### config.mk
export PLATFORM = asap7
export DESIGN_NAME = tms_io_panel_flat
export DESIGN_NICKNAME = d
export VERILOG_FILES = /design/src/rtl/tms_io_panel_if.sv /design/src/rtl/tms_io_panel.sv /design/src/flat_wrapper.sv
export SDC_FILE = /design/constraint.sdc
export NUM_CORES = 1
export LEC_CHECK = 0
export BUFFER_PORTS_ARGS = -buffer_cell BUFx2_ASAP7_75t_R
export CAP_MARGIN = 0
export CORE_MARGIN = 1
export CORE_UTILIZATION = 61
export CORNER = BC
export DETAILED_ROUTE_END_ITERATION = 7
export HOLD_SLACK_MARGIN = 15.0
export PLACE_DENSITY = 0.83
export RECOVER_POWER = 50
export SYNTH_ARGS = -nofsm -noshare
export SYNTH_HDL_FRONTEND = slang
export SYNTH_SLANG_ARGS = --single-unit
### constraint.sdc
# times in ps, capacitances in fF
create_clock -name raw_clk -period 340 [get_ports raw_clk]
set_clock_uncertainty 10 [all_clocks]
set_input_delay 17 -clock raw_clk [delete_from_list [all_inputs] [get_ports raw_clk]]
set_output_delay 17 -clock raw_clk [all_outputs]
set_load 5 [all_outputs]
### src/rtl/tms_io_panel_if.sv
// Pin-level bundle between a TMS1100-style CPU and its front panel.
// The panel drives K, the display and key_any; the CPU side drives R, O and the raw key matrix.
interface tms_io_panel_if;
   logic [10:0] pins_r;
   logic [7:0]  pins_o;
   logic [43:0] keys;
   logic [3:0]  pins_k;
   logic [10:0] digit_sel;
   logic [7:0]  segments;
   logic        key_any;

   modport master (
      output pins_r, pins_o, keys,
      input  pins_k, digit_sel, segments, key_any
   );

   modport slave (
      input  pins_r, pins_o, keys,
      output pins_k, digit_sel, segments, key_any
   );
endinterface

### src/rtl/tms_io_panel.sv
// Front-panel peripheral for a TMS1100: latches O patterns per R strobe, multiplexes them
// onto an LED display, and returns debounced key-matrix K lines for the active R strobes.
module tms_io_panel #(
   parameter int NUM_DIGITS    = 11,
   parameter int SETTLE_CYCLES = 64,
   parameter int SCAN_DIV      = 1024,
   parameter int BLANK_CYCLES  = 8,
   parameter int DEBOUNCE_DIV  = 4096
) (
   input  logic          raw_clk,
   input  logic          reset,
   tms_io_panel_if.slave bus
);

   localparam int SETTLE_W = $clog2(SETTLE_CYCLES + 1);
   localparam int SLOT_W   = $clog2(SCAN_DIV);
   localparam int IDX_W    = (NUM_DIGITS > 1) ? $clog2(NUM_DIGITS) : 1;
   localparam int DIV_W    = $clog2(DEBOUNCE_DIV);

   localparam logic [SETTLE_W-1:0] SETTLE_MAX = SETTLE_W'(SETTLE_CYCLES);
   localparam logic [SETTLE_W-1:0] SETTLE_HIT = SETTLE_W'(SETTLE_CYCLES - 1);
   localparam logic [SLOT_W-1:0]   SLOT_LAST  = SLOT_W'(SCAN_DIV - 1);
   localparam logic [SLOT_W-1:0]   BLANK_END  = SLOT_W'(BLANK_CYCLES);
   localparam logic [IDX_W-1:0]    IDX_LAST   = IDX_W'(NUM_DIGITS - 1);
   localparam logic [DIV_W-1:0]    DIV_LAST   = DIV_W'(DEBOUNCE_DIV - 1);

   // CPU-side resynchronisers and capture state
   logic [10:0]         r_meta, r_s;
   logic [7:0]          o_meta, o_s;
   logic [18:0]         ro_prev;
   logic                ro_changed;
   logic [SETTLE_W-1:0] settle_cnt;
   logic [7:0]          seg_mem [NUM_DIGITS];

   // Refresh state
   logic [SLOT_W-1:0]   slot_cnt;
   logic [IDX_W-1:0]    idx;

   // Debounce and K return
   logic [DIV_W-1:0]    div_cnt;
   logic [43:0]         key_sample, key_prev, key_db, key_diff;
   logic [3:0]          k_next;

   assign ro_changed = ({r_s, o_s} != ro_prev);

   // A digit is written once per stable period, when the settle counter passes SETTLE_CYCLES-1.
   always_ff @(posedge raw_clk) begin
      if (reset) begin
         r_meta     <= '0;
         r_s        <= '0;
         o_meta     <= '0;
         o_s        <= '0;
         ro_prev    <= '0;
         settle_cnt <= '0;
         // NOTE: seg_mem is a small flop array, not a RAM, so it is cleared with everything else.
         for (int i = 0; i < NUM_DIGITS; i++) seg_mem[i] <= '0;
      end else begin
         r_meta  <= bus.pins_r;
         r_s     <= r_meta;
         o_meta  <= bus.pins_o;
         o_s     <= o_meta;
         ro_prev <= {r_s, o_s};
         if (ro_changed) settle_cnt <= '0;
         else if (settle_cnt < SETTLE_MAX) settle_cnt <= settle_cnt + 1'b1;
         if (!ro_changed && settle_cnt == SETTLE_HIT) begin
            for (int i = 0; i < NUM_DIGITS; i++) begin
               if (r_s[i]) seg_mem[i] <= o_s;
            end
         end
      end
   end

   // Each slot opens with BLANK_CYCLES of dark segments so the previous digit does not ghost.
   always_ff @(posedge raw_clk) begin
      if (reset) begin
         slot_cnt      <= '0;
         idx           <= '0;
         bus.digit_sel <= '0;
         bus.segments  <= '0;
      end else begin
         if (slot_cnt == SLOT_LAST) begin
            slot_cnt <= '0;
            idx      <= (idx == IDX_LAST) ? '0 : idx + 1'b1;
         end else begin
            slot_cnt <= slot_cnt + 1'b1;
         end
         bus.digit_sel <= 11'(1) << idx;
         bus.segments  <= (slot_cnt < BLANK_END) ? 8'h00 : seg_mem[idx];
      end
   end

   // A key bit only moves when two consecutive samples agree.
   always_comb begin
      // NOTE: defaults first so no path through this block can infer a latch.
      key_diff = key_sample ^ key_prev;
      k_next   = '0;
      for (int i = 0; i < NUM_DIGITS; i++) begin
         if (r_s[i]) k_next = k_next | key_db[4*i +: 4];
      end
   end

   always_ff @(posedge raw_clk) begin
      if (reset) begin
         div_cnt     <= '0;
         key_sample  <= '0;
         key_prev    <= '0;
         key_db      <= '0;
         bus.pins_k  <= '0;
         bus.key_any <= 1'b0;
      end else begin
         if (div_cnt == DIV_LAST) begin
            div_cnt    <= '0;
            key_sample <= bus.keys;
            key_prev   <= key_sample;
         end else begin
            div_cnt <= div_cnt + 1'b1;
         end
         key_db      <= (key_sample & ~key_diff) | (key_db & key_diff);
         bus.pins_k  <= k_next;
         bus.key_any <= |key_db;
      end
   end

endmodule

### src/flat_wrapper.sv
// flat-port wrapper written by rule: the top's interface ports become plain ports
module tms_io_panel_flat 
#(
   parameter int NUM_DIGITS    = 11,
   parameter int SETTLE_CYCLES = 64,
   parameter int SCAN_DIV      = 1024,
   parameter int BLANK_CYCLES  = 8,
   parameter int DEBOUNCE_DIV  = 4096
)
  (raw_clk, reset, bus_pins_r, bus_pins_o, bus_keys, bus_pins_k, bus_digit_sel, bus_segments, bus_key_any);
  tms_io_panel_if bus_i ();
  input  logic raw_clk;
  input  logic reset;
  input wire logic [$bits(bus_i.pins_r)-1:0] bus_pins_r;
  input wire logic [$bits(bus_i.pins_o)-1:0] bus_pins_o;
  input wire logic [$bits(bus_i.keys)-1:0] bus_keys;
  output wire logic [$bits(bus_i.pins_k)-1:0] bus_pins_k;
  output wire logic [$bits(bus_i.digit_sel)-1:0] bus_digit_sel;
  output wire logic [$bits(bus_i.segments)-1:0] bus_segments;
  output wire logic [$bits(bus_i.key_any)-1:0] bus_key_any;
  assign bus_i.pins_r = bus_pins_r;
  assign bus_i.pins_o = bus_pins_o;
  assign bus_i.keys = bus_keys;
  assign bus_pins_k = bus_i.pins_k;
  assign bus_digit_sel = bus_i.digit_sel;
  assign bus_segments = bus_i.segments;
  assign bus_key_any = bus_i.key_any;
  tms_io_panel #(.NUM_DIGITS(NUM_DIGITS), .SETTLE_CYCLES(SETTLE_CYCLES), .SCAN_DIV(SCAN_DIV), .BLANK_CYCLES(BLANK_CYCLES), .DEBOUNCE_DIV(DEBOUNCE_DIV)) u_core (.raw_clk(raw_clk), .reset(reset), .bus(bus_i));
endmodule
==> results of run 1 <==
[flip-flops by register name, indices dropped and copies added, names as in the netlist]
register	flops
u_core.bus.digit_sel	11
u_core.bus.key_any	1
u_core.bus.pins_k	4
u_core.bus.segments	8
u_core.div_cnt	12
u_core.idx	4
u_core.key_db	44
u_core.key_prev	44
u_core.key_sample	44
u_core.o_meta	8
u_core.o_s	8
u_core.r_meta	11
u_core.r_s	11
u_core.ro_prev	19
u_core.seg_mem	88
u_core.settle_cnt	7
u_core.slot_cnt	10
[Yosys cell counts (all sizes together) (16+ instances only)]
cell type	count	area (µm²)
DFFHQN	334	97.39
NOR2	173	15.13
INV	128	5.599
NAND2	115	10.06
AND3	114	9.973
OA211	109	12.71
AO21	104	9.098
BUF	95	7.407
MAJ	44	5.774
AND2	41	3.587
OR2	28	2.449
XOR2	24	3.849
OAI21	20	2.333
AND4	18	1.837
AND5	16	3.441
OA22	16	2.333
[layer usage]
layer / GRT usage / share of wire / wire length (µm) / vias up
M1: - / - / - / 5758
M2: 0.2802 / 0.34 / 1549 / 7989
M3: 0.2839 / 0.53 / 2405 / 984
M4: 0.02525 / 0.096 / 438 / 153
M5: 0.03161 / 0.033 / 150 / 4
M6: 0.0001537 / 0.00022 / 1 / 4
M7: 0.002336 / 0.0020 / 9 / -
[power by group through the flow]
| stage | clock [mW] | sequential, mW | combinational [mW] |
|---|---|---|---|
| 2_1_floorplan | 0 | 1.55 | 0.0978 |
| 3_3_place_gp | 0 | 1.55 | 0.115 |
| 3_5_place_dp | 0 | 1.55 | 0.115 |
| 4_1_cts | 1.16 | 1.51 | 0.184 |
| 5_1_grt | 1.21 | 1.51 | 0.204 |
| 6_report | 1.17 | 1.51 | 0.197 |
[worst paths after layout]
check,to,depth (start not counted)
worst min register to register,u_core.r_s[5],1
worst min-delay path,u_core.r_s[5],1
worst max-delay path,u_core.key_sample[5],8
worst max register to register,u_core.key_sample[5],8
[logic make-up after synthesis]
family                   count (synthesis)  share of synthesized area
AND/OR/NAND/NOR                        531                     0.2417
flip-flops                             334                     0.4786
AO/OA/AOI/OAI                          290                     0.1583
buffers and inverters                  223                    0.06391
XOR/XNOR                                37                    0.02916
adder cells (fa/ha/maj)                 44                    0.02837
[area by class of cell]
cell class	count	area, µm²	share of cell area
Multi-Input combinational cell	902	93.11	0.3822
Sequential cell	334	97.39	0.3998
Clock buffer	62	8.923	0.03663
Clock inverter	1	0.07290	0.0002993
Tap cell	134	3.907	0.01604
Inverter	128	5.599	0.02298
Timing Repair Buffer	466	34.60	0.1420
[metrics by stage]
stage	instances	hold WS, ps
after floorplan	1459	9.153
after global placement	1603	20.05
after detailed placement	1603	20.37
after CTS	2000	-9.635
after global routing	2027	15.79
final	2027	17.56
[what timing repair did]
item / in CTS / in global routing
resized for setup: 0 / 0
setup buffers: 0 / 0
endpoints found under the hold margin: 106 / 10
hold buffers: 334 / 27
==> impl_metrics.json, run 1 <==
{
  "status": "finished, final reports clean",
  "p_seq_frac": 0.525,
  "max_stage_delay_ps": 49,
  "cts_max_level": 2,
  "placed_area_um2": 208.6,
  "hp-start": "u_core.r_meta[5]",
  "synthDistinctLibCells": 31,
  "first_iter_violations": 415,
  "die_height_um": 20.26,
  "gp_congestion": 0.5925,
  "design.core.area_um2": 329.2,
  "slew_viol_final": 0,
  "vias": 14892,
  "final_cell_mix": "465 x BUFx2, 334 x DFFHQNx1, 173 x NOR2x1",
  "crit_family": "simple AND/OR/NAND/NOR gates",
  "power_switching_share": 0.2208,
  "crit_top_cell": "BUFx2",
  "setup.worst_path.start_class": "flop",
  "worstSetupStartpoint": "u_core.div_cnt[0]",
  "synth.cell_area_um2": 203.5,
  "dpl.hpwl_mm": 2.383,
  "final_util": 0.7400,
  "p_comb_frac": 0.069,
  "cp.required_ps": 396,
  "wirelength_mm": 4.554,
  "crit_path_end_kind": "flop",
  "ys_warn_count": 6,
  "diodes": 0,
  "p_leak_nw": 159.8,
  "tightest_slew_ps": 189.0,
  "drive_above_1_share": 0.4432,
  "cts-root-buf": "BUFx4",
  "drc": 0,
  "synth_nets": 1524,
  "synth_area_per_cell_um2": 0.1395,
  "drv_cap": 0,
  "grt_max_degree": 74,
  "ys_async_sr_fraction": 0,
  "setup_slack_ps": 26.63,
  "initial_core_util": 0.6181,
  "synth_seq_area_share": 0.4786,
  "grt_overflow": 0,
  "layout.nets": 1935,
  "area_growth_syn_to_layout_pct": 19.71,
  "finalCritPeriodShare": 0.9217,
  "min_path_type": "reg -> reg",
  "p_int_mw": 2.240,
  "cp.arrival_ps": 369,
  "ios": 89,
  "r2r_setup_slack_ps": 27,
  "timing.rr.start": "u_core.div_cnt[0]",
  "ys_ff_latch": 334,
  "crit_slowest_cell": "DFFHQNx1",
  "cts_max_path_buffers": 3,
  "first_global_vias": 13874,
  "clock_sinks": 334,
  "viasPerCell": 7.347,
  "track_usage": 0.1289,
  "routedWlPerCell_um": 2.247,
  "critPathMaxFanout": 40,
  "slew_headroom": 0.4093,
  "clk_pin_slew_ps": 14,
  "die_area_um2": 410.6,
  "fillers": 1296,
  "synth_cells": 1459,
  "die_width_um": 20.26,
  "cp_num_buf_inv": 3,
  "worstSkewPairLatency_ps": 72,
  "layout_commonest_cell": "BUFx2",
  "switching_power_mw": 0.6349,
  "p_per_area_nw_per_um2": 11800,
  "final_hold_viol_count": 0,
  "crit_chain": "OR5x1 > OR4x1 > OR3x2 > BUFx6f > OR2x2 > BUFx2 > OA211x2 > BUFx2",
  "clock_power_share": 0.407,
  "fmax_ghz": 3.191,
  "setup_viol": 0,
  "grt_setup_unrepaired": "false",
  "worst-setup-path-type": "reg -> reg",
  "cts_tree": "built",
  "finalSetupTns_ps": 0,
  "row_count": 67,
  "place.port_buffers": 88,
  "place_ws_ps": 60.05,
  "fin_crit_ps": 313.4,
  "drt_first_pass_iters": 4,
  "peakVddDrop_mv": 4.117,
  "ant_nets": 0,
  "grt_pass1_wl_mm": 6.942,
  "synth_top_flop_cell": "DFFHQNx1",
  "design_area_um2": 243.6,
  "cts_buffers": 38,
  "power_mw": 2.875
}
Power figures use the tool's default switching activity.
==> run 2: changes to the inputs <==
Settings changed: CAP_MARGIN 0 to not set, SETUP_SLACK_MARGIN set to 50.0.
==> run 2 against run 1 <==
First-iteration DRC count is 2.7% higher. Sequential share of layout area about the same. Flip-flop and latch count unchanged. Sequential power about the same. Via count is 0.51% higher. Global-route usage is essentially flat. Clock-buffer cell count did not move. Register-to-register slack better by 8 ps. Cell count is 0.15% higher. Fmax up 2.7%. Wire length is 0.35% higher. Critical path type unchanged. Largest cell class unchanged.
==> impl_metrics.json, run 2 (same netlist as run 1, synthesis figures left out) <==
{
  "grt_setup_unrepaired": "false",
  "status": "finished, final reports clean",
  "clock_sinks": 334,
  "die_height_um": 20.26,
  "fin_crit_ps": 305.2,
  "cts_max_level": 2,
  "crit_path_end_kind": "flop",
  "cp.arrival_ps": 357,
  "slew_viol_final": 0,
  "fillers": 1274,
  "cts_setup_buffers": 0,
  "min_path_type": "reg -> reg",
  "place_ws_ps": 60.05,
  "setup.worst_path.start_class": "flop",
  "wirelength_mm": 4.570,
  "placed_area_um2": 208.6,
  "p_leak_nw": 158.0,
  "dpl.hpwl_mm": 2.383,
  "first_global_vias": 13907,
  "area_growth_syn_to_layout_pct": 19.75,
  "initial_core_util": 0.6181,
  "fmax_ghz": 3.276,
  "layout_commonest_cell": "BUFx2",
  "row_count": 67,
  "viasPerCell": 7.373,
  "ios": 89,
  "slew_headroom": 0.3640,
  "m3_length_mm": 2.440,
  "final_util": 0.7402,
  "design_area_um2": 243.7,
  "clock_power_share": 0.405,
  "drc": 0,
  "finalSetupTns_ps": 0,
  "cts-root-buf": "BUFx4",
  "p_seq_frac": 0.522,
  "drive_above_1_share": 0.4441,
  "setup_slack_ps": 34.79,
  "finalCritPeriodShare": 0.8977,
  "cts_tree": "built",
  "fin_hold_ws_ps": 17.47,
  "largest_reg_flops": 88,
  "grt_pass1_wl_mm": 6.957,
  "drt-m2-wl_mm": 1.556,
  "die_width_um": 20.26,
  "p_int_mw": 2.250,
  "ant_nets": 0,
  "grt_max_degree": 74,
  "diodes": 0,
  "cts_max_path_buffers": 3,
  "vias": 14968,
  "layout.nets": 1938,
  "switching_power_mw": 0.6411,
  "drt_first_pass_iters": 4,
  "holdPathStages": 1,
  "cts_buffers": 38,
  "track_usage": 0.1292,
  "critPathMaxFanout": 39,
  "routedWlPerCell_um": 2.251,
  "routed-wl-m4_um": 431,
  "peakVddDrop_mv": 4.121,
  "drv_cap": 0,
  "grt_overflow": 0,
  "regMostFlops": "u_core.seg_mem",
  "place.port_buffers": 88,
  "r2r_cells": 6,
  "clk_pin_slew_ps": 13,
  "setup_viol": 0,
  "cp.required_ps": 392,
  "worstSkewPairLatency_ps": 72,
  "p_comb_frac": 0.073,
  "final_hold_viol_count": 0,
  "die_area_um2": 410.6,
  "first_iter_violations": 426,
  "design.core.area_um2": 329.2,
  "worst-setup-path-type": "reg -> reg",
  "power_switching_share": 0.2217,
  "p_per_area_nw_per_um2": 11870,
  "final_cell_mix": "470 x BUFx2, 334 x DFFHQNx1, 173 x NOR2x1",
  "gp_congestion": 0.5925,
  "tightest_slew_ps": 203.5
}
## run 2: worst max-delay path, stage by stage (launching register included)
cell	delay, ps
DFFHQNx1	48
OR5x1	45
OR4x1	45
OR3x2	35
BUFx2	58
NAND2x1	23
OA211x2	24
## run 2: cell type report
cell class / count / area (µm²) / area share
Clock inverter: 1 / 0.07290 / 0.0002992
Sequential cell: 334 / 97.39 / 0.3997
Clock buffer: 62 / 8.923 / 0.03662
Timing Repair Buffer: 469 / 34.67 / 0.1423
Inverter: 128 / 5.599 / 0.02298
Tap cell: 134 / 3.907 / 0.01604
Multi-Input combinational cell: 902 / 93.11 / 0.3821
## run 2: repair_timing
| action | in CTS | in global routing |
|---|---|---|
| hold buffers | 334 | 30 |
| gates resized for setup | 0 | 1 |
| hold endpoints to repair | 106 | 13 |
| setup endpoints to repair | 0 | 3 |
## run 2: power groups by stage
stage               registers, mW  clock network (mW)  logic, mW
floorplan                    1.55                   0     0.0978
global placement             1.55                   0      0.115
detailed placement           1.55                   0      0.115
CTS                          1.51                1.16      0.197
global route                 1.51                1.21      0.217
finish                       1.51                1.17      0.211
## run 2: final timing paths
check,startpoint,to,slack (ps)
min,u_core.r_meta[5],u_core.r_s[5],17
min reg2reg,u_core.r_meta[5],u_core.r_s[5],17
max reg2reg,u_core.div_cnt[0],u_core.key_sample[27],35
max,u_core.div_cnt[0],u_core.key_sample[27],35
## run 2: per-layer routing
layer,global-route usage,up-vias,share of wire
M1,-,5764,-
M2,0.2802,8041,0.34
M3,0.2877,1018,0.53
M4,0.02591,143,0.094
M5,0.02923,2,0.031
M6,0,0,0
M7,0,-,0
## run 2: metrics by stage
stage	power (mW)	cells
after floorplan	1.648	1459
after detailed placement	1.670	1603
after global routing	2.938	2030
after global placement	1.669	1603
final	2.891	2030
after CTS	2.863	2000
==> run 3: changes to the inputs <==
Settings changed: ABC_AREA set to 1.
==> run 3 against run 2 <==
Clock power barely moved. Register-to-register slack got worse by 5 ps. First-iteration DRC count fell by 13%. Flip-flop and latch count did not move. Setup slack got worse by 12 ps. Hold slack improved by 1.1 ps. Largest power group unchanged. Die area rose by 4.9%. Critical endpoint is now u_core.key_sample[14]. Critical path type is now in -> reg. Synthesized cell count rose by 6.3%.
==> impl_metrics.json, run 3 <==
{
  "finalCritPeriodShare": 0.9333,
  "die_height_um": 20.76,
  "final_util": 0.7401,
  "clock_sinks": 334,
  "synth_top_flop_cell": "DFFHQNx1",
  "design.core.area_um2": 348.1,
  "synth.cell_area_um2": 214.6,
  "first_global_vias": 13893,
  "synth_area_per_cell_um2": 0.1384,
  "track_usage": 0.1202,
  "yosysTopAreaCell": "DFFHQNx1",
  "crit_family": "buffers and inverters",
  "setup_viol": 0,
  "grt_pass1_wl_mm": 6.812,
  "die_area_um2": 430.8,
  "ios": 89,
  "cp.arrival_ps": 368,
  "grt_overflow": 0,
  "regArea_um2": 97.39,
  "vias": 14724,
  "ctsResizeCount": 0,
  "cp.required_ps": 391,
  "drc": 0,
  "design_area_um2": 257.6,
  "fmax_ghz": 3.151,
  "min_path_type": "reg -> reg",
  "regMostFlops": "u_core.seg_mem",
  "synth_area_leaders": "DFFHQNx1 45%, OAI21x1 10%, NOR2x1 7.6%",
  "synth.most_common_cell": "DFFHQNx1",
  "first_iter_violations": 371,
  "peakVddDrop_mv": 3.439,
  "p_per_area_nw_per_um2": 11220,
  "max_stage_delay_ps": 102,
  "p_leak_nw": 158.8,
  "crit_path_end_kind": "flop",
  "crit_slowest_cell": "INVx1",
  "drive_above_1_share": 0.4128,
  "critPathMaxFanout": 38,
  "synth_top_cell_area_share": 0.4538,
  "clk_pin_slew_ps": 12,
  "cts_max_level": 2,
  "setup.worst_path.start_class": "input port",
  "place_ws_ps": 68.95,
  "place.port_buffers": 88,
  "routedWlPerCell_um": 2.011,
  "ys_ff_latch": 334,
  "status": "finished, final reports clean",
  "layout.nets": 2093,
  "placed_area_um2": 220.5,
  "slew_viol_final": 0,
  "synth_cells": 1551,
  "ys_warn_count": 6,
  "grt_max_degree": 62,
  "viasPerCell": 6.723,
  "m3_length_mm": 2.357,
  "worst-setup-path-type": "in -> reg",
  "dpl.hpwl_mm": 2.538,
  "worstSkewPairLatency_ps": 72,
  "drv_cap": 0,
  "initial_core_util": 0.6165,
  "row_count": 69,
  "wirelength_mm": 4.404,
  "crit_chain": "BUFx2 > BUFx2 > BUFx2 > BUFx2 > INVx1 > BUFx2 > OAI21x1 > BUFx2 > NOR2x1 > BUFx2",
  "cp_num_buf_inv": 8,
  "cts_max_path_buffers": 3,
  "area_growth_syn_to_layout_pct": 20.04,
  "cts_tree": "built",
  "crit_top_cell": "BUFx2",
  "routed-wl-m4_um": 338,
  "ys_async_sr_fraction": 0,
  "tightest_slew_ps": 269.2,
  "synth.top_cells.by_count": "334 x DFFHQNx1, 217 x INVx1, 193 x OAI21x1",
  "synth_nets": 1616,
  "grt_setup_unrepaired": "false",
  "layout_commonest_cell": "BUFx2",
  "ant_nets": 0,
  "die_width_um": 20.76,
  "drt_first_pass_iters": 4,
  "cts-root-buf": "BUFx4",
  "fin_hold_ws_ps": 18.60,
  "setup_slack_ps": 22.69,
  "slew_headroom": 0.1589,
  "final_cell_mix": "510 x BUFx2, 334 x DFFHQNx1, 217 x INVx1",
  "fillers": 1443,
  "synth_seq_area_share": 0.4538,
  "final_hold_viol_count": 0,
  "finalSetupTns_ps": 0,
  "fin_crit_ps": 317.3,
  "largest_reg_flops": 88,
  "cts_buffers": 39,
  "diodes": 0,
  "gp_congestion": 0.5668,
  "multi_input_area_um2": 100.4,
  "synthDistinctLibCells": 39,
  "drt-m2-wl_mm": 1.558
}
==> run 3: cell count changes in the layout (fill, tap and decap cells not counted), moves of 24 or more <==
cell,delta
AOI21x1,+25
AO21x1,-92
NOR2x2,+38
OAI21x1,+173
OR2x2,-24
BUFx2,+40
AO22x1,+35
AND3x1,-90
AND2x2,+74
OA211x2,-103
INVx1,+89
==> run 3: timing repair <==
| action | 4_1_cts | 5_1_grt |
|---|---|---|
| endpoints found under the setup margin | 0 | 12 |
| hold endpoints to repair | 177 | 17 |
| setup buffers | 0 | 2 |
| hold buffers | 361 | 33 |
==> run 3: power breakdown <==
group | internal (mW) | switching [mW] | leakage [nW]
clock network | 0.620 | 0.521 | 7.26
registers | 1.49 | 0.0101 | 54.9
logic | 0.123 | 0.122 | 96.6
total | 2.24 | 0.653 | 159
==> run 3: cells by family (layout without fill, tap and decap cells) <==
kind of cell | Yosys count | in the layout | share of synthesized area
xor+xnor | 28 | 28 | 0.02106
fa+ha+maj | 44 | 44 | 0.02690
buf+inv | 288 | 789 | 0.07698
simple gates | 541 | 541 | 0.2485
flops | 334 | 334 | 0.4538
compound gates | 316 | 316 | 0.1728
==> run 3: worst reg2reg max path, delay by kind of cell (launching register included) <==
| kind | cells | stage delay, ps |
|---|---|---|
| AND/OR/NAND/NOR | 7 | 120 |
| AO/OA/AOI/OAI | 1 | 72 |
| buffers and inverters | 3 | 56 |
| flip-flops | 1 | 45 |
==> run 3: layout make-up <==
type                            instances  share of cell area
Clock buffer                           63             0.03384
Clock inverter                          2           0.0006792
Sequential cell                       334              0.3781
Multi-Input combinational cell        929              0.3897
Tap cell                              138             0.01562
Inverter                              217             0.03684
Timing Repair Buffer                  507              0.1453
==> run 3: path summary, 6_finish.rpt <==
kind | start | end | slack (ps) | depth (start not counted)
max reg2reg | u_core.div_cnt[0] | u_core.key_sample[0] | 29 | 11
min reg2reg | u_core.o_meta[1] | u_core.o_s[1] | 19 | 1
min | u_core.o_meta[1] | u_core.o_s[1] | 19 | 1
max | reset | u_core.key_sample[14] | 23 | 10
==> run 3: per-stage QoR <==
step	instances	total power, mW
floorplan	1551	1.668
global route	2190	2.947
CTS	2155	2.870
global placement	1729	1.698
detailed placement	1729	1.699
finish	2190	2.891
==> run 3: metal layers <==
metal	track usage	vias up	part of all wire
M7	0.0007828	-	0
M4	0.02183	149	0.077
M6	0	0	0
M2	0.2648	7947	0.35
M3	0.2673	783	0.54
M1	-	5845	-
M5	0.02511	0	0.034
